Note: the PDK is modified. The flow below ran on ASAP7 with modified .lib files, in which the cells' delays, pin capacitances and power were randomly rescaled. The results are therefore not those of the original ASAP7. The other PDK files (.lef, .gds, wire RC) are unchanged.

**src/rtl/uart_word_packer_if.sv**
```systemverilog
// Byte-FIFO and word-handshake bundle around uart_word_packer.
// slave is the packer's view; master is the view of everything around it.
interface uart_word_packer_if #(
  parameter int DATA_LEN = 8,
  parameter int WORD_LEN = 32
);
  logic                i_rxEmpty;
  logic [DATA_LEN-1:0] i_rxData;
  logic                o_rxRead;
  logic [WORD_LEN-1:0] o_rxWord;
  logic                o_rxWordValid;
  logic                i_rxWordReady;
  logic [WORD_LEN-1:0] i_txWord;
  logic                i_txWordValid;
  logic                o_txWordReady;
  logic                i_txFull;
  logic                o_txWrite;
  logic [DATA_LEN-1:0] o_txData;
  logic                o_rxTimeout;

  modport slave (
    input  i_rxEmpty, i_rxData, i_rxWordReady, i_txWord, i_txWordValid, i_txFull,
    output o_rxRead, o_rxWord, o_rxWordValid, o_txWordReady, o_txWrite, o_txData,
           o_rxTimeout
  );

  modport master (
    output i_rxEmpty, i_rxData, i_rxWordReady, i_txWord, i_txWordValid, i_txFull,
    input  o_rxRead, o_rxWord, o_rxWordValid, o_txWordReady, o_txWrite, o_txData,
           o_rxTimeout
  );
endinterface

```
**src/rtl/uart_word_packer.sv**
```systemverilog
// Packs UART RX bytes into little-endian words and unpacks TX words into bytes.
// Define RX_TIMEOUT_EN to drop partial RX words after TIMEOUT_CYCLES idle cycles.
module uart_word_packer #(
  parameter int DATA_LEN       = 8,
  parameter int WORD_BYTES     = 4,
  parameter int WORD_LEN       = 32,
  parameter int CNT_BITS       = 2,
  parameter int TIMEOUT_CYCLES = 100000,
  parameter int TIMEOUT_BITS   = 17
) (
  input logic               i_clk,
  input logic               i_reset,
  uart_word_packer_if.slave bus
);

  typedef enum logic {COLLECT, HOLD} rxState_t;
  typedef enum logic {IDLE, SEND} txState_t;

  rxState_t rxState, rxNext;
  txState_t txState, txNext;

  logic [WORD_BYTES-1:0][DATA_LEN-1:0] rxLanes;
  logic [WORD_BYTES-1:0][DATA_LEN-1:0] txLanes;
  logic [CNT_BITS-1:0] rxCnt, txCnt;
  logic rxPop, rxLast, txPush, txLast;

  assign rxLast = (rxCnt == CNT_BITS'(WORD_BYTES - 1));
  assign txLast = (txCnt == CNT_BITS'(WORD_BYTES - 1));

  // Pops and pushes are gated by reset so nothing leaks into the FIFOs while held.
  always_comb begin
    rxNext = rxState;
    rxPop  = 1'b0;
    case (rxState)
      COLLECT: begin
        rxPop = !bus.i_rxEmpty && i_reset;
        if (rxPop && rxLast) rxNext = HOLD;
      end
      HOLD:    if (bus.i_rxWordReady) rxNext = COLLECT;
      default: rxNext = COLLECT;
    endcase
  end

`ifdef RX_TIMEOUT_EN
  logic [TIMEOUT_BITS-1:0] timeoutCnt;
  logic timeoutHit;
  logic rxTimeoutPulse;

  assign timeoutHit = (rxState == COLLECT) && (rxCnt != '0) && !rxPop &&
                      (timeoutCnt == TIMEOUT_BITS'(TIMEOUT_CYCLES - 1));

  always_ff @(posedge i_clk or negedge i_reset) begin
    if (!i_reset) begin
      timeoutCnt     <= '0;
      rxTimeoutPulse <= 1'b0;
    end else begin
      rxTimeoutPulse <= timeoutHit;
      if (rxState != COLLECT || rxCnt == '0 || rxPop || timeoutHit) timeoutCnt <= '0;
      else timeoutCnt <= timeoutCnt + TIMEOUT_BITS'(1);
    end
  end

  assign bus.o_rxTimeout = rxTimeoutPulse;
`else
  assign bus.o_rxTimeout = 1'b0;
`endif

  always_ff @(posedge i_clk or negedge i_reset) begin
    if (!i_reset) begin
      rxState <= COLLECT;
      rxCnt   <= '0;
      rxLanes <= '0;
    end else begin
      rxState <= rxNext;
      if (rxPop) begin
        rxLanes[rxCnt] <= bus.i_rxData;
        rxCnt          <= rxLast ? '0 : rxCnt + CNT_BITS'(1);
      end
`ifdef RX_TIMEOUT_EN
      else if (timeoutHit) rxCnt <= '0;
`endif
    end
  end

  assign bus.o_rxRead      = rxPop;
  assign bus.o_rxWordValid = (rxState == HOLD);
  assign bus.o_rxWord      = rxLanes;

  always_comb begin
    txNext = txState;
    txPush = 1'b0;
    case (txState)
      IDLE:    if (bus.i_txWordValid) txNext = SEND;
      SEND: begin
        txPush = !bus.i_txFull && i_reset;
        if (txPush && txLast) txNext = IDLE;
      end
      default: txNext = IDLE;
    endcase
  end

  // A full TX FIFO simply freezes txCnt, so the stalled byte is neither lost nor repeated.
  always_ff @(posedge i_clk or negedge i_reset) begin
    if (!i_reset) begin
      txState <= IDLE;
      txCnt   <= '0;
      txLanes <= '0;
    end else begin
      txState <= txNext;
      if (txState == IDLE && bus.i_txWordValid) begin
        txLanes <= bus.i_txWord;
        txCnt   <= '0;
      end else if (txPush) begin
        txCnt <= txLast ? '0 : txCnt + CNT_BITS'(1);
      end
    end
  end

  assign bus.o_txWordReady = (txState == IDLE);
  assign bus.o_txWrite     = txPush;
  assign bus.o_txData      = (txState == SEND) ? txLanes[txCnt] : '0;

endmodule

```
**src/flat_wrapper.sv**
```systemverilog
// flat-port wrapper written by rule: the top's interface ports become plain ports
module uart_word_packer_flat 
#(
  parameter int DATA_LEN       = 8,
  parameter int WORD_BYTES     = 4,
  parameter int WORD_LEN       = 32,
  parameter int CNT_BITS       = 2,
  parameter int TIMEOUT_CYCLES = 100000,
  parameter int TIMEOUT_BITS   = 17
)
  (i_clk, i_reset, bus_i_rxEmpty, bus_i_rxData, bus_i_rxWordReady, bus_i_txWord, bus_i_txWordValid, bus_i_txFull, bus_o_rxRead, bus_o_rxWord, bus_o_rxWordValid, bus_o_txWordReady, bus_o_txWrite, bus_o_txData, bus_o_rxTimeout);
  uart_word_packer_if #(.DATA_LEN(DATA_LEN), .WORD_LEN(WORD_LEN)) bus_i ();
  input logic i_clk;
  input logic i_reset;
  input wire logic [$bits(bus_i.i_rxEmpty)-1:0] bus_i_rxEmpty;
  input wire logic [$bits(bus_i.i_rxData)-1:0] bus_i_rxData;
  input wire logic [$bits(bus_i.i_rxWordReady)-1:0] bus_i_rxWordReady;
  input wire logic [$bits(bus_i.i_txWord)-1:0] bus_i_txWord;
  input wire logic [$bits(bus_i.i_txWordValid)-1:0] bus_i_txWordValid;
  input wire logic [$bits(bus_i.i_txFull)-1:0] bus_i_txFull;
  output wire logic [$bits(bus_i.o_rxRead)-1:0] bus_o_rxRead;
  output wire logic [$bits(bus_i.o_rxWord)-1:0] bus_o_rxWord;
  output wire logic [$bits(bus_i.o_rxWordValid)-1:0] bus_o_rxWordValid;
  output wire logic [$bits(bus_i.o_txWordReady)-1:0] bus_o_txWordReady;
  output wire logic [$bits(bus_i.o_txWrite)-1:0] bus_o_txWrite;
  output wire logic [$bits(bus_i.o_txData)-1:0] bus_o_txData;
  output wire logic [$bits(bus_i.o_rxTimeout)-1:0] bus_o_rxTimeout;
  assign bus_i.i_rxEmpty = bus_i_rxEmpty;
  assign bus_i.i_rxData = bus_i_rxData;
  assign bus_i.i_rxWordReady = bus_i_rxWordReady;
  assign bus_i.i_txWord = bus_i_txWord;
  assign bus_i.i_txWordValid = bus_i_txWordValid;
  assign bus_i.i_txFull = bus_i_txFull;
  assign bus_o_rxRead = bus_i.o_rxRead;
  assign bus_o_rxWord = bus_i.o_rxWord;
  assign bus_o_rxWordValid = bus_i.o_rxWordValid;
  assign bus_o_txWordReady = bus_i.o_txWordReady;
  assign bus_o_txWrite = bus_i.o_txWrite;
  assign bus_o_txData = bus_i.o_txData;
  assign bus_o_rxTimeout = bus_i.o_rxTimeout;
  uart_word_packer #(.DATA_LEN(DATA_LEN), .WORD_BYTES(WORD_BYTES), .WORD_LEN(WORD_LEN), .CNT_BITS(CNT_BITS), .TIMEOUT_CYCLES(TIMEOUT_CYCLES), .TIMEOUT_BITS(TIMEOUT_BITS)) u_core (.i_clk(i_clk), .i_reset(i_reset), .bus(bus_i));
endmodule
```
**config.mk**
```make
export PLATFORM = asap7
export DESIGN_NAME = uart_word_packer_flat
export DESIGN_NICKNAME = d
export VERILOG_FILES = /design/src/rtl/uart_word_packer_if.sv /design/src/rtl/uart_word_packer.sv /design/src/flat_wrapper.sv
export SDC_FILE = /design/constraint.sdc
export NUM_CORES = 1
export LEC_CHECK = 0
export BUFFER_PORTS_ARGS = -buffer_cell BUFx2_ASAP7_75t_R
export CORE_MARGIN = 1
export CORE_UTILIZATION = 40
export CORNER = TC
export DETAILED_ROUTE_END_ITERATION = 8
export PLACE_DENSITY_LB_ADDON = 0.12
export REMOVE_ABC_BUFFERS = 1
export SKIP_CTS_REPAIR_TIMING = 1
export SLEW_MARGIN = 10
export SYNTH_ARGS = -nofsm -noshare
export SYNTH_HDL_FRONTEND = slang
export SYNTH_SLANG_ARGS = --single-unit
export TC_NLDM_LIB_FILES = /design/modified/asap7sc7p5t_AO_RVT_TT_nldm_211120.lib /design/modified/asap7sc7p5t_INVBUF_RVT_TT_nldm_220122.lib /design/modified/asap7sc7p5t_OA_RVT_TT_nldm_211120.lib /design/modified/asap7sc7p5t_SIMPLE_RVT_TT_nldm_211120.lib /design/modified/asap7sc7p5t_SEQ_RVT_TT_nldm_220123.lib
export TNS_END_PERCENT = 5
```
**constraint.sdc**
```tcl
# times in ps, capacitances in fF
create_clock -name i_clk -period 485 [get_ports i_clk]
set_clock_uncertainty 20 [all_clocks]
set_input_delay 48.5 -clock i_clk [delete_from_list [all_inputs] [get_ports i_clk]]
set_output_delay 48.5 -clock i_clk [all_outputs]
set_load 10 [all_outputs]
```
**asap7_excerpts/config.mk**
```make
# From asap7/config.mk (excerpt)
# A value set with ?= is a default, which the design's own settings replace.
export DONT_USE_CELLS          = *x1p*_ASAP7* *xp*_ASAP7*
export DONT_USE_CELLS          += SDF* ICG*
export IO_PLACER_H             ?= M4
export IO_PLACER_V             ?= M5
export MIN_ROUTING_LAYER       ?= M2
export MIN_CLK_ROUTING_LAYER   ?= M4
export MAX_ROUTING_LAYER       ?= M7
```
**asap7_excerpts/tech.lef**
```lef
# From asap7/lef/asap7_tech_1x_201209.lef (excerpt)
LAYER M1
  TYPE ROUTING ;
  DIRECTION VERTICAL ;
  PITCH 0.036 ;
  WIDTH 0.018 ;
END M1
LAYER M2
  TYPE ROUTING ;
  DIRECTION HORIZONTAL ;
  WIDTH 0.018 ;
  PITCH 0.045 0.036 ;
END M2
LAYER M3
  TYPE ROUTING ;
  DIRECTION VERTICAL ;
  PITCH 0.036 ;
  WIDTH 0.018 ;
END M3
LAYER M4
  TYPE ROUTING ;
  DIRECTION HORIZONTAL ;
  PITCH 0.048 ;
  WIDTH 0.024 ;
END M4
LAYER M5
  TYPE ROUTING ;
  DIRECTION VERTICAL ;
  PITCH 0.048 ;
  WIDTH 0.024 ;
END M5
LAYER M6
  TYPE ROUTING ;
  DIRECTION HORIZONTAL ;
  PITCH 0.064 ;
  WIDTH 0.032 ;
END M6
LAYER M7
  TYPE ROUTING ;
  DIRECTION VERTICAL ;
  PITCH 0.064 ;
  WIDTH 0.032 ;
  TYPE ROUTING ;
  DIRECTION VERTICAL ;
END M7
# From asap7/lef/asap7sc7p5t_28_R_1x_220121a.lef (excerpt)
SITE asap7sc7p5t
  CLASS CORE ;
  SIZE 0.054 BY 0.270 ;
END asap7sc7p5t
```
**asap7_excerpts/setRC.tcl**
```tcl
# From asap7/setRC.tcl (excerpt)
# Resistance in kohm and capacitance in fF, per um of wire. Final timing uses extracted values instead.
set_layer_rc -layer M2 -resistance 4.62311E-02 -capacitance 1.84542E-01
set_layer_rc -layer M3 -resistance 3.63251E-02 -capacitance 1.53955E-01
set_layer_rc -layer M4 -resistance 2.03083E-02 -capacitance 1.89434E-01
set_layer_rc -layer M5 -resistance 1.93005E-02 -capacitance 1.71593E-01
set_layer_rc -layer M6 -resistance 1.18619E-02 -capacitance 1.76146E-01
set_layer_rc -layer M7 -resistance 1.25311E-02 -capacitance 1.47030E-01
set_wire_rc -signal -resistance 3.23151E-02 -capacitance 1.73323E-01
set_wire_rc -clock -resistance 5.13971E-02 -capacitance 1.44549E-01
```
**asap7_excerpts/modified/cells.lib**
```liberty
/* modified .lib: these are not the original PDK's values */
/* Excerpt of the modified library that the flow read. It holds, for a selection of cell families,
   the type with the most instances after synthesis of the first run. It also covers part of the
   worst setup path after synthesis of the first run. Delay tables are given for some arcs of that
   path, cut to the rows and columns near its slews and loads. Further tables are examples, with
   their first few index points only. Units and nominal conditions, the same in each file, are given
   once. Other cells, attributes and tables are omitted. */
/* /design/modified/asap7sc7p5t_AO_RVT_TT_nldm_211120.lib (modified) */
library (asap7sc7p5t_AO_RVT_TT_nldm_211120) {
  delay_model : table_lookup;
  capacitive_load_unit (1,ff);
  leakage_power_unit : "1pW";
  time_unit : "1ps";
  voltage_unit : "1V";
  input_threshold_pct_fall : 50;
  input_threshold_pct_rise : 50;
  nom_voltage : 0.7;
  output_threshold_pct_fall : 50;
  output_threshold_pct_rise : 50;
  slew_lower_threshold_pct_fall : 10;
  slew_lower_threshold_pct_rise : 10;
  slew_upper_threshold_pct_fall : 90;
  slew_upper_threshold_pct_rise : 90;
  lu_table_template (delay_template_7x7_x1) {
    variable_1 : input_net_transition;
    variable_2 : total_output_net_capacitance;
  }
  cell (AO21x1_ASAP7_75t_R) {
    area : 0.08748;
    leakage_power () {
      value : 135.893;
    }
    pin (Y) {
      direction : output;
      function : "(A1 * A2) + (B)";
      timing () {
        related_pin : "A1";
        timing_sense : positive_unate;
        timing_type : combinational;
        cell_rise (delay_template_7x7_x1) {
          index_1 ("5, 10");
          index_2 ("0.72, 1.44, 2.88");
          values ( \
            "8.41425, 10.0657, 13.0667", \
            "8.97335, 10.6241, 13.6222" \
          );
        }
      }
    }
    pin (A1) {
      direction : input;
      capacitance : 0.767314;
      rise_capacitance : 0.767314;
      fall_capacitance : 0.755521;
    }
    pin (A2) {
      direction : input;
      capacitance : 0.786628;
      rise_capacitance : 0.786628;
      fall_capacitance : 0.786062;
    }
    pin (B) {
      direction : input;
      capacitance : 0.787617;
      rise_capacitance : 0.779024;
      fall_capacitance : 0.787617;
    }
  }
}
/* /design/modified/asap7sc7p5t_INVBUF_RVT_TT_nldm_220122.lib (modified) */
library (asap7sc7p5t_INVBUF_RVT_TT_nldm_211120) {
  lu_table_template (delay_template_7x7_x1) {
    variable_1 : input_net_transition;
    variable_2 : total_output_net_capacitance;
  }
  cell (BUFx2_ASAP7_75t_R) {
    area : 0.0729;
    leakage_power () {
      value : 203.275;
    }
    pin (Y) {
      direction : output;
      function : "A";
      timing () {
        related_pin : "A";
        timing_sense : positive_unate;
        timing_type : combinational;
        cell_rise (delay_template_7x7_x1) {
          index_1 ("5, 10, 20");
          index_2 ("11.52, 23.04");
          values ( \
            "20.2025, 32.3156", \
            "21.1409, 33.2406", \
            "22.8111, 34.936" \
          );
        }
      }
    }
    pin (A) {
      direction : input;
      capacitance : 0.667849;
      rise_capacitance : 0.667849;
      fall_capacitance : 0.667787;
    }
  }
  cell (INVx1_ASAP7_75t_R) {
    area : 0.04374;
    leakage_power () {
      value : 75.2034;
    }
    pin (Y) {
      direction : output;
      function : "!A";
      timing () {
        related_pin : "A";
        timing_sense : negative_unate;
        timing_type : combinational;
        cell_rise (delay_template_7x7_x1) {
          index_1 ("40, 80");
          index_2 ("2.88, 5.76, 11.52");
          values ( \
            "25.9772, 36.7649, 57.512", \
            "35.6414, 49.974, 71.7169" \
          );
        }
      }
    }
    pin (A) {
      direction : input;
      capacitance : 0.77491;
      rise_capacitance : 0.77491;
      fall_capacitance : 0.774559;
    }
  }
}
/* /design/modified/asap7sc7p5t_OA_RVT_TT_nldm_211120.lib (modified) */
library (asap7sc7p5t_OA_RVT_TT_nldm_211120) {
  lu_table_template (delay_template_7x7_x1) {
    variable_1 : input_net_transition;
    variable_2 : total_output_net_capacitance;
  }
  power_lut_template (power_template_7x7_x1) {
    variable_1 : input_transition_time;
    variable_2 : total_output_net_capacitance;
  }
  cell (OA21x2_ASAP7_75t_R) {
    area : 0.10206;
    leakage_power () {
      value : 259.62;
    }
    pin (Y) {
      direction : output;
      function : "(A1 * B) + (A2 * B)";
      timing () {
        related_pin : "A1";
        timing_sense : positive_unate;
        timing_type : combinational;
        cell_rise (delay_template_7x7_x1) {
          index_1 ("5, 10");
          index_2 ("1.44, 2.88");
          values ( \
            "15.5658, 18.2874", \
            "16.6882, 19.4079" \
          );
        }
      }
      internal_power () {
        related_pin : "B";
        when : "(!A1 * A2)";
        rise_power (power_template_7x7_x1) {
          index_1 ("5, 10, 20");
          index_2 ("1.44, 2.88");
          values ( \
            "0.109844, 0.115153", \
            "0.107503, 0.112651", \
            "0.104856, 0.10724" \
          );
        }
      }
    }
    pin (A1) {
      direction : input;
      capacitance : 0.637887;
      rise_capacitance : 0.629217;
      fall_capacitance : 0.637887;
    }
    pin (A2) {
      direction : input;
      capacitance : 0.672625;
      rise_capacitance : 0.671513;
      fall_capacitance : 0.672625;
    }
    pin (B) {
      direction : input;
      capacitance : 0.658552;
      rise_capacitance : 0.658552;
      fall_capacitance : 0.649878;
    }
  }
}
/* /design/modified/asap7sc7p5t_SIMPLE_RVT_TT_nldm_211120.lib (modified) */
library (asap7sc7p5t_SIMPLE_RVT_TT_nldm_211120) {
  lu_table_template (delay_template_7x7_x1) {
    variable_1 : input_net_transition;
    variable_2 : total_output_net_capacitance;
  }
  power_lut_template (power_template_7x7_x1) {
    variable_1 : input_transition_time;
    variable_2 : total_output_net_capacitance;
  }
  cell (AND2x2_ASAP7_75t_R) {
    area : 0.08748;
    leakage_power () {
      value : 286.091;
    }
    pin (Y) {
      direction : output;
      function : "(A * B)";
    }
    pin (A) {
      direction : input;
      capacitance : 0.536492;
      rise_capacitance : 0.536492;
      fall_capacitance : 0.521814;
    }
    pin (B) {
      direction : input;
      capacitance : 0.584217;
      rise_capacitance : 0.583888;
      fall_capacitance : 0.584217;
    }
  }
  cell (AND3x1_ASAP7_75t_R) {
    area : 0.08748;
    pin (Y) {
      direction : output;
      function : "(A * B * C)";
      timing () {
        related_pin : "A";
        timing_sense : positive_unate;
        timing_type : combinational;
        cell_rise (delay_template_7x7_x1) {
          index_1 ("40, 80");
          index_2 ("0.72, 1.44, 2.88");
          values ( \
            "16.0878, 18.08, 21.4804", \
            "19.514, 21.5103, 24.9385" \
          );
        }
      }
    }
    pin (A) {
      direction : input;
      capacitance : 0.654628;
      rise_capacitance : 0.653903;
      fall_capacitance : 0.654628;
    }
    pin (B) {
      direction : input;
      capacitance : 0.613847;
      rise_capacitance : 0.613847;
      fall_capacitance : 0.600622;
    }
    pin (C) {
      direction : input;
      capacitance : 0.613042;
      rise_capacitance : 0.613042;
      fall_capacitance : 0.598597;
    }
  }
  cell (NAND2x1_ASAP7_75t_R) {
    area : 0.08748;
    leakage_power () {
      value : 174.26;
    }
    pin (Y) {
      direction : output;
      function : "(!A) + (!B)";
      timing () {
        related_pin : "A";
        timing_sense : negative_unate;
        timing_type : combinational;
        cell_rise (delay_template_7x7_x1) {
          index_1 ("5, 10");
          index_2 ("0.72, 1.44, 2.88");
          values ( \
            "5.18855, 6.67065, 9.5614", \
            "6.04625, 7.577, 10.4581" \
          );
        }
      }
      internal_power () {
        related_pin : "B";
        rise_power (power_template_7x7_x1) {
          index_1 ("5, 10, 20");
          index_2 ("0.72, 1.44, 2.88");
          values ( \
            "0.120215, 0.124997, 0.12887", \
            "0.115486, 0.119232, 0.123566", \
            "0.110807, 0.113658, 0.117976" \
          );
        }
      }
    }
    pin (A) {
      direction : input;
      capacitance : 1.04959;
      rise_capacitance : 1.04959;
      fall_capacitance : 1.01121;
    }
    pin (B) {
      direction : input;
      capacitance : 1.04975;
      rise_capacitance : 1.04817;
      fall_capacitance : 1.04975;
    }
  }
  cell (NOR2x1_ASAP7_75t_R) {
    area : 0.08748;
    leakage_power () {
      value : 91.9103;
    }
    pin (Y) {
      direction : output;
      function : "(!A * !B)";
      timing () {
        related_pin : "A";
        timing_sense : negative_unate;
        timing_type : combinational;
        cell_rise (delay_template_7x7_x1) {
          index_1 ("5, 10");
          index_2 ("0.72, 1.44");
          values ( \
            "5.88756, 7.66735", \
            "6.84139, 8.63524" \
          );
        }
      }
    }
    pin (A) {
      direction : input;
      capacitance : 0.951292;
      rise_capacitance : 0.915556;
      fall_capacitance : 0.951292;
    }
    pin (B) {
      direction : input;
      capacitance : 0.966321;
      rise_capacitance : 0.966321;
      fall_capacitance : 0.963974;
    }
  }
  cell (OR5x1_ASAP7_75t_R) {
    area : 0.11664;
    leakage_power () {
      value : 115.233;
    }
    pin (Y) {
      direction : output;
      function : "(A) + (B) + (C) + (D) + (E)";
      timing () {
        related_pin : "A";
        timing_sense : positive_unate;
        timing_type : combinational;
        cell_rise (delay_template_7x7_x1) {
          index_1 ("5, 10, 20");
          index_2 ("0.72, 1.44");
          values ( \
            "13.233, 15.8224", \
            "14.6183, 17.1872", \
            "17.266, 19.8157" \
          );
        }
      }
    }
    pin (A) {
      direction : input;
      capacitance : 0.59416;
      rise_capacitance : 0.59416;
      fall_capacitance : 0.592592;
    }
    pin (B) {
      direction : input;
      capacitance : 0.540117;
      rise_capacitance : 0.526879;
      fall_capacitance : 0.540117;
    }
    pin (C) {
      direction : input;
      capacitance : 0.538207;
      rise_capacitance : 0.52459;
      fall_capacitance : 0.538207;
    }
    pin (D) {
      direction : input;
      capacitance : 0.538931;
      rise_capacitance : 0.525597;
      fall_capacitance : 0.538931;
    }
    pin (E) {
      direction : input;
      capacitance : 0.581836;
      rise_capacitance : 0.567535;
      fall_capacitance : 0.581836;
    }
  }
  cell (TIEHIx1_ASAP7_75t_R) {
    area : 0.04374;
    leakage_power () {
      value : 1.28894;
    }
    pin (H) {
      direction : output;
      function : "1";
    }
  }
  cell (XNOR2x2_ASAP7_75t_R) {
    area : 0.16038;
    leakage_power () {
      value : 480.17;
    }
    pin (Y) {
      direction : output;
      function : "(A * B) + (!A * !B)";
      timing () {
        related_pin : "A";
        timing_sense : positive_unate;
        timing_type : combinational;
        when : "B";
        cell_rise (delay_template_7x7_x1) {
          index_1 ("5, 10, 20");
          index_2 ("1.44, 2.88");
          values ( \
            "21.0035, 24.5481", \
            "22.1109, 25.655", \
            "24.2671, 27.7996" \
          );
        }
      }
    }
    pin (A) {
      direction : input;
      capacitance : 0.894843;
      rise_capacitance : 0.890922;
      fall_capacitance : 0.894843;
    }
    pin (B) {
      direction : input;
      capacitance : 0.86512;
      rise_capacitance : 0.86512;
      fall_capacitance : 0.768908;
    }
  }
}
/* /design/modified/asap7sc7p5t_SEQ_RVT_TT_nldm_220123.lib (modified) */
library (asap7sc7p5t_SEQ_RVT_TT_nldm_220123) {
  lu_table_template (delay_template_7x7) {
    variable_1 : input_net_transition;
    variable_2 : total_output_net_capacitance;
  }
  power_lut_template (passive_power_template_7x1) {
    variable_1 : input_transition_time;
  }
  cell (DFFASRHQNx1_ASAP7_75t_R) {
    area : 0.37908;
    leakage_power () {
      value : 421.29;
    }
    pin (QN) {
      direction : output;
      function : "IQN";
      timing () {
        related_pin : "CLK";
        timing_sense : non_unate;
        timing_type : rising_edge;
        cell_fall (delay_template_7x7) {
          index_1 ("5, 10, 20");
          index_2 ("11.52, 23.04");
          values ( \
            "60.3334, 83.2118", \
            "61.3565, 84.2325", \
            "63.3418, 86.2185" \
          );
        }
      }
    }
    pin (CLK) {
      direction : input;
      capacitance : 0.430496;
      rise_capacitance : 0.430496;
      fall_capacitance : 0.428819;
      internal_power () {
        when : "(!D * !RESETN * !SETN * !QN)";
        rise_power (passive_power_template_7x1) {
          index_1 ("5, 10, 20");
          values ( \
            "0.138847, 0.137336, 0.134799" \
          );
        }
      }
    }
    pin (D) {
      direction : input;
      capacitance : 0.522361;
      rise_capacitance : 0.522361;
      fall_capacitance : 0.519642;
    }
    pin (RESETN) {
      direction : input;
      capacitance : 0.688005;
      rise_capacitance : 0.688005;
      fall_capacitance : 0.685711;
    }
    pin (SETN) {
      direction : input;
      capacitance : 1.00389;
      rise_capacitance : 1.00183;
      fall_capacitance : 1.00389;
    }
    ff (IQN,IQNN) {
      clear : "!SETN";
      clocked_on : "CLK";
      next_state : "!D";
      preset : "!RESETN";
    }
  }
}
```
Results with the modified .lib:
; ---- After elaboration in Yosys (flattened, before gate mapping)
; Cells that the tools add are included.
[word_totals]
inputBits = 46
output_inout_bits = 45
elab_cells = 48
ff_bits = 70
[classes]
magnitude_cmp = 3
bitwise_logic = 2
mux = 18
n_reduce_logical = 9
addsub = 2
eq_ne = 2
[ops]
columns = operator, n
row1 = $bwmux W32, 1
row2 = $mux W8, 3
row3 = $bmux W8 S2, 1
row4 = $demux W8 S2, 1
row5 = $mux W2, 4
row6 = $logic_and A1 B1 Y1, 6
row7 = $lt A2 B3 Y1 const B, 2
row8 = $mux W1, 6
row9 = $add A2 B1 Y2 const B, 2
row10 = $eq A2 B2 Y1 const B, 2
row11 = $pmux W1 S2, 2
row12 = $ge A2 B1 Y1 const B, 1
row13 = $logic_not A1 Y1, 2
row14 = $not A1 Y1, 2
row15 = $reduce_bool A2 Y1, 1

; ---- Logic depth before layout (Yosys ltp)
; Gate-level depths: netlist of the first run.
[depth]
word_depth = 5
mapped_depth = 6
depth_no_buf = 4

; ---- Worst setup path before layout of the first run
; Ideal clock, no wire load.
[synth_path]
path_kind = reg-to-output
from = register u_core.txState
to = output port bus_o_txWrite
path_stages_with_launch = 4
path_buffers = 1
arrival_ps = 144.6
setup_slack_ps = 271.8
cell_sequence = DFFASRHQNx1 -> INVx1 -> AND3x1 -> BUFx2
[synth_between]
elab_chain_len = 1
[synth_rtl]
columns = element, line_no
row1 = "start, declared", uart_word_packer.sv:20  ; txState_t txState, txNext;
row2 = "start signal, assigned", uart_word_packer.sv:109  ; txState <= txNext;
row3 = $mux W1, uart_word_packer.sv:92  ; case (txState)
row4 = "end, declared", flat_wrapper.sv:25  ; output wire logic [$bits(bus_i.o_txWrite)-1:0] bus_o_txWrite;
; No other way between the ends.

; ---- Final worst setup path of the first run
[layout_path]
from = register u_core.txCnt[0]
to = output port bus_o_txData[2]
[layout_between]
elab_chain_len = 3
[layout_rtl]
columns = element, line_no
row1 = "start, declared", uart_word_packer.sv:24  ; logic [CNT_BITS-1:0] rxCnt, txCnt;
row2 = "start signal, assigned", uart_word_packer.sv:114  ; txCnt <= txLast ? '0 : txCnt + CNT_BITS'(1);
row3 = $bmux W8 S2, uart_word_packer.sv:121  ; assign bus.o_txData = (txState == SEND) ? txLanes[txCnt] : '0;
row4 = $mux W8 (implied by the code), uart_word_packer.sv:121
row5 = $mux W8, uart_word_packer.sv:121
row6 = "end, declared", flat_wrapper.sv:26  ; output wire logic [$bits(bus_i.o_txData)-1:0] bus_o_txData;
; No other way between the ends. The select of a mux whose other input is x is not followed.

; ---- The excerpt's cells in the synthesized netlist of the first run
[synth_cells_by_type]
columns = cell, n, total_area_um2
row1 = DFFASRHQNx1, 70, 26.536
row2 = INVx1, 56, 2.449
row3 = NAND2x1, 48, 4.199
row4 = OA21x2, 42, 4.287
row5 = AO21x1, 36, 3.149
row6 = NOR2x1, 33, 2.887
row7 = BUFx2, 14, 1.021
row8 = OR5x1, 5, 0.583
row9 = AND2x2, 3, 0.262
row10 = AND3x1, 2, 0.175
row11 = XNOR2x2, 1, 0.160
row12 = TIEHIx1, 1, 0.044
row13 = other types (7), 27, 3.397
row14 = all cells, 338, 49.149

; ---- Worst setup path after synthesis of the first run, arc by arc
; Ideal clock, no wire load.
[synth_launch]
path_kind = reg-to-output
launch_clk_at_ps = 0.0
[synth_path_arcs]
columns = cell, arc, edges, input_slew_ps, fanout, load_cap_fF, arc_delay_ps, t_out_ps
row1 = DFFASRHQNx1, CLK->QN, rise->fall, 0.0, 4, 11.84, 59.9, 59.9
row2 = INVx1, A->Y, fall->rise, 55.4, 10, 6.55, 44.7, 104.7
row3 = AND3x1, A->Y, rise->rise, 61.0, 1, 0.67, 17.7, 122.4
row4 = BUFx2, A->Y, rise->rise, 7.1, 5, 13.07, 22.2, 144.7
[synth_path_end]
arrival_ps = 144.7
t_required_ps = 416.5
setup_slack_ps = 271.8

Results with the modified .lib:
==> results of run 1 <==
-- sequential cells by signal, indices dropped and copies added, names as in the netlist --
signal / count
u_core.bus.o_rxWord: 32
u_core.bus.o_rxWordValid: 1
u_core.rxCnt: 2
u_core.txCnt: 2
u_core.txLanes: 32
u_core.txState: 1
-- layout by cell type (no fill, tap or decap), types with 2 or more instances in the layout --
cell         synthesis  final
OR5x1                5      5
AND2x2               3      3
AO21x1              36     36
DFFASRHQNx1         70     70
NAND2x1             48     48
TIEHIx1              1     70
NOR2x1              33     33
BUFx4                0      9
OA21x2              42     42
INVx1               56     56
BUFx5                0      4
AND3x1               2      2
OA211x2             16     16
BUFx2               14     91
-- through the flow --
stage                     cells  area, sq um  total power, W  setup slack (ps)  utilization
after floorplan             385        49.86       0.0006674             247.6            -
after global placement      555        58.77       0.0007566             187.9       0.4940
after detailed placement    555        58.77       0.0007603             183.9       0.4940
after CTS                   570        60.30       0.0008545             193.0       0.5069
after global routing        570        60.30       0.0008839             183.9       0.5069
final                       570        60.30       0.0008485             189.8       0.5069
-- metal layers --
metal / up-vias / global-route usage
M4: 59 / 0.02961
M1: 1288 / -
M5: 0 / 0.02984
M2: 1829 / 0.1612
M3: 214 / 0.1248
M7: - / 0
M6: 0 / 0
-- logic make-up (layout without fill, tap and decap cells) --
group                  count (synthesis)  in the layout
AO/OA/AOI/OAI                         95             95
XOR/XNOR                               1              1
buffers and inverters                 79            162
flip-flops                            70             70
other                                  2             71
AND/OR/NAND/NOR                       91             91
-- how the worst max path moves through the flow --
stage               depth (start not counted)            start  slack [ps]                      end
finish                                      3  u_core.txCnt[0]         190          bus_o_txData[2]
global route                                3  u_core.txCnt[0]         184          bus_o_txData[5]
CTS                                         3  u_core.txCnt[0]         193          bus_o_txData[2]
detailed placement                          6          i_reset         184  u_core.bus.o_rxWord[31]
global placement                            6          i_reset         188  u_core.bus.o_rxWord[28]
floorplan                                   2  u_core.txCnt[0]         248          bus_o_txData[0]
-- power by group through the flow --
stage                clock, W  sequential, W  combinational (W)
floorplan                   0       0.000236           0.000431
global placement            0       0.000245           0.000511
detailed placement          0       0.000246           0.000515
CTS                 0.0000936       0.000245           0.000516
global route        0.0000987       0.000251           0.000534
finish              0.0000926       0.000244           0.000512
-- cells in the mapped netlist (all sizes together) --
master      n  share of area
TIEHI       1        0.00089
OA21       42          0.087
AND3        2         0.0036
TIELO       1        0.00089
NAND2      48          0.085
AO21       36          0.064
OA211      16          0.038
XNOR2       1         0.0033
INV        57          0.052
AND2        3         0.0053
NOR2       33          0.059
OAI21       1         0.0024
DFFASRHQN  70           0.54
OR5         5          0.012
BUF        22          0.047
-- critical path: cells and delay by family, from the launching register on --
kind / cells / cell delay [ps]
AO/OA/AOI/OAI: 2 / 56
buffers and inverters: 1 / 19
flip-flops: 1 / 110
-- final cells by class --
type	count	area, sq um
inverters	57	2.537
flip-flops and latches	70	26.54
repair buffers	90	6.576
clock buffers	15	1.531
fillers	699	58.67
tie cells	71	3.106
well taps	80	2.333
multi-input cells	187	17.69
==> metrics.txt, run 1 <==
outcome finished clean; total number of vias 3390; wire per inst 1.640 um; cells after synthesis 338; Tightest Hold Check Type input pin to register; DRT M2 WL 370 um; GPL Wtd Cong 0.5195; cell internal pwr 0.0003490 W; Setup TNS Final 0 ps; DR WL M4 98 um; Die Width 13.08 um; max-cap violations 0; final count of hold timing violations 0; Peak supply drop 5.843 mV; core area 119.0 sq um; P&R area growth vs syn 22.69%; gr ovfl total 0; die extent in y 13.08 um; Num CTS Buffers 9; Final Critical Period 295.2 ps; wire length on M3 422 um; clock root cell BUFx4; Crit path required time 417 ps; largest net degree at the start of global routing 74; post-synthesis xor/xnor area fraction 0.003263; syn_area_per_cell 0.1454 sq um; antenna viol nets, final 0; Setup crit end kind output port; sequential power share 0.287; final worst path period share 0.6086; Startpoint Class register; CP peak stage delay 110 ps; worst reg2reg startpoint u_core.bus.o_rxWordValid; Nets 532; max-slew violation count 0; Mapped Area 49.15 sq um; Slew HR 0.3753; DIE AREA 171.2 sq um; wire length of the first global-routing pass 1.495 mm; hold_sp bus_i_rxWordReady; GRT Total Usage 0.06938; reg2reg setup slack 271 ps; vias per inst 5.947; Max Freq 3388 MHz; R2R depth 4; clock share of power 0.109; hold depth 2; WS Path Type register to output port; DRC Markers 0; Critical Path, Cell by Cell OA211x2, OA21x2, BUFx2; n_diodes 0; Detailed Place HPWL 652.3 um; clock net sink count 70; RSZ-0062 raised after global routing false; Net Switching 0.0004994 W; IO Count 91; yosys warns 1; count of final setup violators 0; vias in the first global route 3310; CTS tree built; Seq/Total Area, Yosys 0.5399; post-synth cell types 19; largest family of logic cells by synthesized area compound AO/OA/AOI/OAI gates; Compound-Gate Fraction of Synth Area 0.1916; critical path's slowest cell DFFASRHQNx1; #FFs+latches synth 70; Clock Path Buffers 2; LEAKAGE 53.80 nW; Tightest Pin Transition 199.9 ps; post-synthesis simple-gate area fraction 0.1649; logic gate share of total power 0.604; layout cell share with drive strength beyond 1 0.3429; PwrDens 14070 nW/um^2; Starting Density 0.4131; DR iter-0 viols 106; CP Max Fanout 36; Hold WS 1.041 ps; critical path data arrival time 227 ps; worst r2r dst u_core.bus.o_rxWord[31]; drt total wl 935 um; switching share of power 0.5885; Reg clk slew, reported paths 12 ps; port bufs 89; H-tree Lvls 3; uppermost layer routed M5; Worst Hold End u_core.bus.o_rxWordValid; num rows 40; adder-cell share of the synthesized area 0; Clock Latency Late Sink 32 ps; first drt pass iteration count 3
No activity file was read; power rests on OpenSTA's default activity.
==> run 2, diff against run 1 <==
==> constraint.sdc (replaced) <==
# times in ps, capacitances in fF
create_clock -name i_clk -period 295 [get_ports i_clk]
set_clock_uncertainty 20 [all_clocks]
set_input_delay 29.5 -clock i_clk [delete_from_list [all_inputs] [get_ports i_clk]]
set_output_delay 29.5 -clock i_clk [all_outputs]
set_load 10 [all_outputs]
Results with the modified .lib:
==> metrics.txt, run 2 (synthesis gave the netlist of run 1 again) <==
fin cells 649; worst r2r dst u_core.bus.o_rxWord[5]; Setup crit end kind output port; count of final setup violators 0; Nets 611; Final WS setup 41.26 ps; DR iter-0 viols 89; Peak supply drop 9.161 mV; CTS tree built; final worst path period share 0.8601; Starting Density 0.4131; Max Freq 3941 MHz; reg2reg setup slack 87 ps; first drt pass iteration count 3; Clock Path Buffers 2; n_diodes 0; Detailed Place HPWL 655.3 um; wire length of the first global-routing pass 1.517 mm; drt total wl 970 um; Slew HR 0.5905; most common cell after layout, fill and taps aside BUFx2; WS Path Type register to output port; Hold WS 0.7528 ps; final count of hold timing violations 0; vias in the first global route 3374; antenna viol nets, final 0; gr ovfl total 0; layout cell share with drive strength beyond 1 0.4341; die extent in y 13.08 um; Tightest Hold Check Type input pin to asynchronous set/reset pin; max-cap violations 0; Crit path required time 246 ps; DRC Markers 0; wire per inst 1.495 um; Clock Latency Late Sink 32 ps; vias per inst 5.629; R2R depth 4; port bufs 89; most frequent cells in the layout BUFx2, DFFASRHQNx1, TIEHIx1; max-slew violation count 0; GPL Wtd Cong 0.5236; Final Critical Period 253.7 ps; Num CTS Buffers 9; outcome finished clean; num rows 40; critical path data arrival time 204 ps; LEAKAGE 62.42 nW; largest net degree at the start of global routing 73; RSZ-0062 raised after global routing false; GRT Total Usage 0.07003; PwrDens 21290 nW/um^2; IO Count 91; worst reg2reg startpoint u_core.bus.o_rxWordValid; pre-CTS WS 76.56 ps; Reg clk slew, reported paths 12 ps; clock root cell BUFx4; CP Max Fanout 11; core area 119.0 sq um; P&R area growth vs syn 34.53%; Cells after DPL 558; Setup TNS Final 0 ps; total number of vias 3653; Startpoint Class register; clock net sink count 70; fillcell total 711; H-tree Lvls 3; Tightest Pin Transition 131.1 ps; DIE AREA 171.2 sq um; Die Width 13.08 um
==> run 2: cell count changes in the layout (fill, tap and decap cells not counted) <==
cell,delta
BUFx4f,+1
BUFx3,+2
BUFx6f,+1
BUFx5,-2
BUFx2,+77
==> run 2: metrics by stage <==
stage	cell area, sq um	util	power, W
after floorplan	49.86	-	0.001097
final	66.12	0.5558	0.001408
after global placement	59.09	0.4967	0.001245
after global routing	66.12	0.5558	0.001470
after detailed placement	59.09	0.4967	0.001251
after CTS	60.58	0.5092	0.001405
==> run 2: cell type report <==
class | instances | area, sq um | share of cell area
Timing Repair Buffer | 169 | 12.44 | 0.1881
Multi-Input combinational cell | 187 | 17.69 | 0.2675
Sequential cell | 70 | 26.54 | 0.4013
Inverter | 57 | 2.537 | 0.03837
Clock buffer | 15 | 1.487 | 0.02249
Tap cell | 80 | 2.333 | 0.03528
Tie cell | 71 | 3.106 | 0.04697
==> run 2: metal layers <==
metal | routed length [um] | global-route usage | up-vias
M7 | 0 | 0 | -
M6 | 0 | 0 | 0
M5 | 44 | 0.03229 | 0
M4 | 90 | 0.03506 | 59
M3 | 461 | 0.1283 | 178
M2 | 374 | 0.1529 | 1970
M1 | - | - | 1446
==> run 2: worst max-delay path by stage <==
stage	start	to	slack, ps	depth (start not counted)
6_report	u_core.txCnt[1]	bus_o_txData[0]	41	4
5_1_grt	u_core.txCnt[1]	bus_o_txData[0]	33	4
4_1_cts	u_core.txCnt[1]	bus_o_txData[0]	41	4
3_5_place_dp	u_core.txCnt[1]	bus_o_txData[0]	77	4
3_3_place_gp	u_core.txCnt[1]	bus_o_txData[2]	78	4
2_1_floorplan	u_core.txCnt[0]	bus_o_txData[0]	77	2
==> run 2: report_power, final <==
part / switching [W] / internal (W) / leakage (nW)
Combinational: 0.000619 / 0.000266 / 41.2
Sequential: 0.000120 / 0.000256 / 18.7
Clock: 0.0000881 / 0.0000581 / 2.57
==> run 2: critical path: stages (launching register included) <==
cell         delay [ps]
DFFASRHQNx1          53
INVx1                40
OA211x2              41
OA21x2               18
BUFx2                18
==> run 3, diff against run 2 <==
--- a/config.mk
+++ b/config.mk
@@ -9,6 +9,7 @@
 export CORE_MARGIN = 1
 export CORE_UTILIZATION = 40
 export CORNER = TC
+export CTS_CLUSTER_DIAMETER = 8
 export DETAILED_ROUTE_END_ITERATION = 8
 export PLACE_DENSITY_LB_ADDON = 0.12
 export REMOVE_ABC_BUFFERS = 1
==> constraint.sdc (replaced) <==
# times in ps, capacitances in fF
create_clock -name i_clk -period 210 [get_ports i_clk]
set_clock_uncertainty 20 [all_clocks]
set_input_delay 21 -clock i_clk [delete_from_list [all_inputs] [get_ports i_clk]]
set_output_delay 21 -clock i_clk [all_outputs]
set_load 10 [all_outputs]
Results with the modified .lib:
==> metrics.txt, run 3 (synthesis gave the netlist of run 1 again) <==
outcome complete, but fails checks; failing checks negative hold slack; H-tree Lvls 3; DRC Markers 0; most common cell after layout, fill and taps aside BUFx2; IO Count 91; worst reg2reg startpoint u_core.bus.o_rxWordValid; GPL Wtd Cong 0.5348; Nets 661; worst r2r dst u_core.bus.o_rxWord[8]; layout cell share with drive strength beyond 1 0.4823; Startpoint Class register; GRT Total Usage 0.06943; Tightest Hold Check Type input pin to asynchronous set/reset pin; Critical Path, Cell by Cell BUFx4f, NAND2x1, OA211x2, OA21x2, BUFx2; Max Freq 4890 MHz; die extent in y 13.08 um; clock root cell BUFx4; first drt pass iteration count 3; core area 119.0 sq um; max-slew violation count 0; Num CTS Buffers 9; Hold WS -6.158 ps; largest net degree at the start of global routing 73; wire length of the first global-routing pass 1.477 mm; wire per inst 1.437 um; Setup crit end kind output port; pre-CTS WS 30.59 ps; WS Path Type register to output port; critical path data arrival time 163 ps; Final Critical Period 204.5 ps; CP peak stage delay 37 ps; post-route cell area 70.42 sq um; port bufs 89; vias per inst 5.507; Tightest Pin Transition 96.67 ps; R2R depth 5; Final WS setup 5.517 ps; n_diodes 0; CP Max Fanout 28; RSZ-0062 raised after global routing false; Slew HR 0.6979; Crit path required time 169 ps; max-cap violations 0; count of final setup violators 0; antenna viol nets, final 0; critical path's slowest cell DFFASRHQNx1; LEAKAGE 70.16 nW; num rows 40; dpl cell area 59.91 sq um; P&R area growth vs syn 43.28%; Peak supply drop 14.60 mV; clock net sink count 70; Detailed Place HPWL 670.9 um; DIE AREA 171.2 sq um; Tot Pwr 0.002113 W; Starting Density 0.4131; final worst path period share 0.9737; CTS tree built; final count of hold timing violations 14; Die Width 13.08 um; vias in the first global route 3211; total number of vias 3855; drt total wl 1.006 mm; PwrDens 30000 nW/um^2; Reg clk slew, reported paths 12 ps; gr ovfl total 0; DR iter-0 viols 82; Clock Path Buffers 2; reg2reg setup slack 37 ps; Clock Latency Late Sink 32 ps; most frequent cells in the layout BUFx2, DFFASRHQNx1, TIEHIx1
run 3: changes by cell type in the layout (fill, tap and decap cells not counted), moves of 2 or more:
cell | before | now
BUFx2 | 168 | 208
BUFx3 | 3 | 8
BUFx10 | 0 | 2
BUFx6f | 1 | 3
run 3: layout make-up:
cell class	count	area, sq um
fill	696	48.55
sequential	70	26.54
multi-input combinational	187	17.69
timing repair buffer	219	16.34
tie	71	3.106
inverter	57	2.552
tap	80	2.333
clock buffer	16	1.866
run 3: stage by stage:
| step | utilization | setup TNS (ps) | instances | hold WS, ps |
|---|---|---|---|---|
| after floorplan | - | 0 | 385 | -11.49 |
| after CTS | 0.5192 | -29.31 | 582 | -27.14 |
| final | 0.5919 | 0 | 700 | -6.158 |
| after global routing | 0.5919 | 0 | 700 | -6.365 |
| after global placement | 0.5036 | 0 | 566 | 8.163 |
| after detailed placement | 0.5036 | 0 | 566 | 8.397 |
run 3: worst max-delay path by stage:
| stage | from | to | depth (start not counted) |
|---|---|---|---|
| final | u_core.txCnt[0] | bus_o_txData[2] | 5 |
| after global routing | u_core.txCnt[0] | bus_o_txData[5] | 5 |
| after CTS | u_core.txCnt[1] | bus_o_txData[2] | 4 |
| after floorplan | u_core.txCnt[0] | bus_o_txData[0] | 2 |
| after detailed placement | u_core.txCnt[1] | bus_o_txData[2] | 4 |
| after global placement | u_core.txCnt[1] | bus_o_txData[2] | 4 |
run 3: critical path, delay by kind of cell, from the launching register on:
kind | cells | cell delay [ps]
flops | 1 | 37
simple gates | 1 | 6
compound gates | 2 | 42
buf+inv | 2 | 39
run 3: power breakdown:
group	switching, W	total (W)	internal, W	leakage, nW
clock	0.000131	0.000240	0.000109	3.51
combinational	0.000911	0.00135	0.000439	48.0
sequential	0.000162	0.000522	0.000360	18.7
total	0.00120	0.00211	0.000909	70.2
run 3: routing by layer:
layer	track usage	vias up	wire length (um)
M7	0	-	0
M6	0	0	0
M5	0.03327	0	51
M4	0.03317	67	92
M3	0.1234	193	470
M2	0.1566	2048	391
M1	-	1547	-
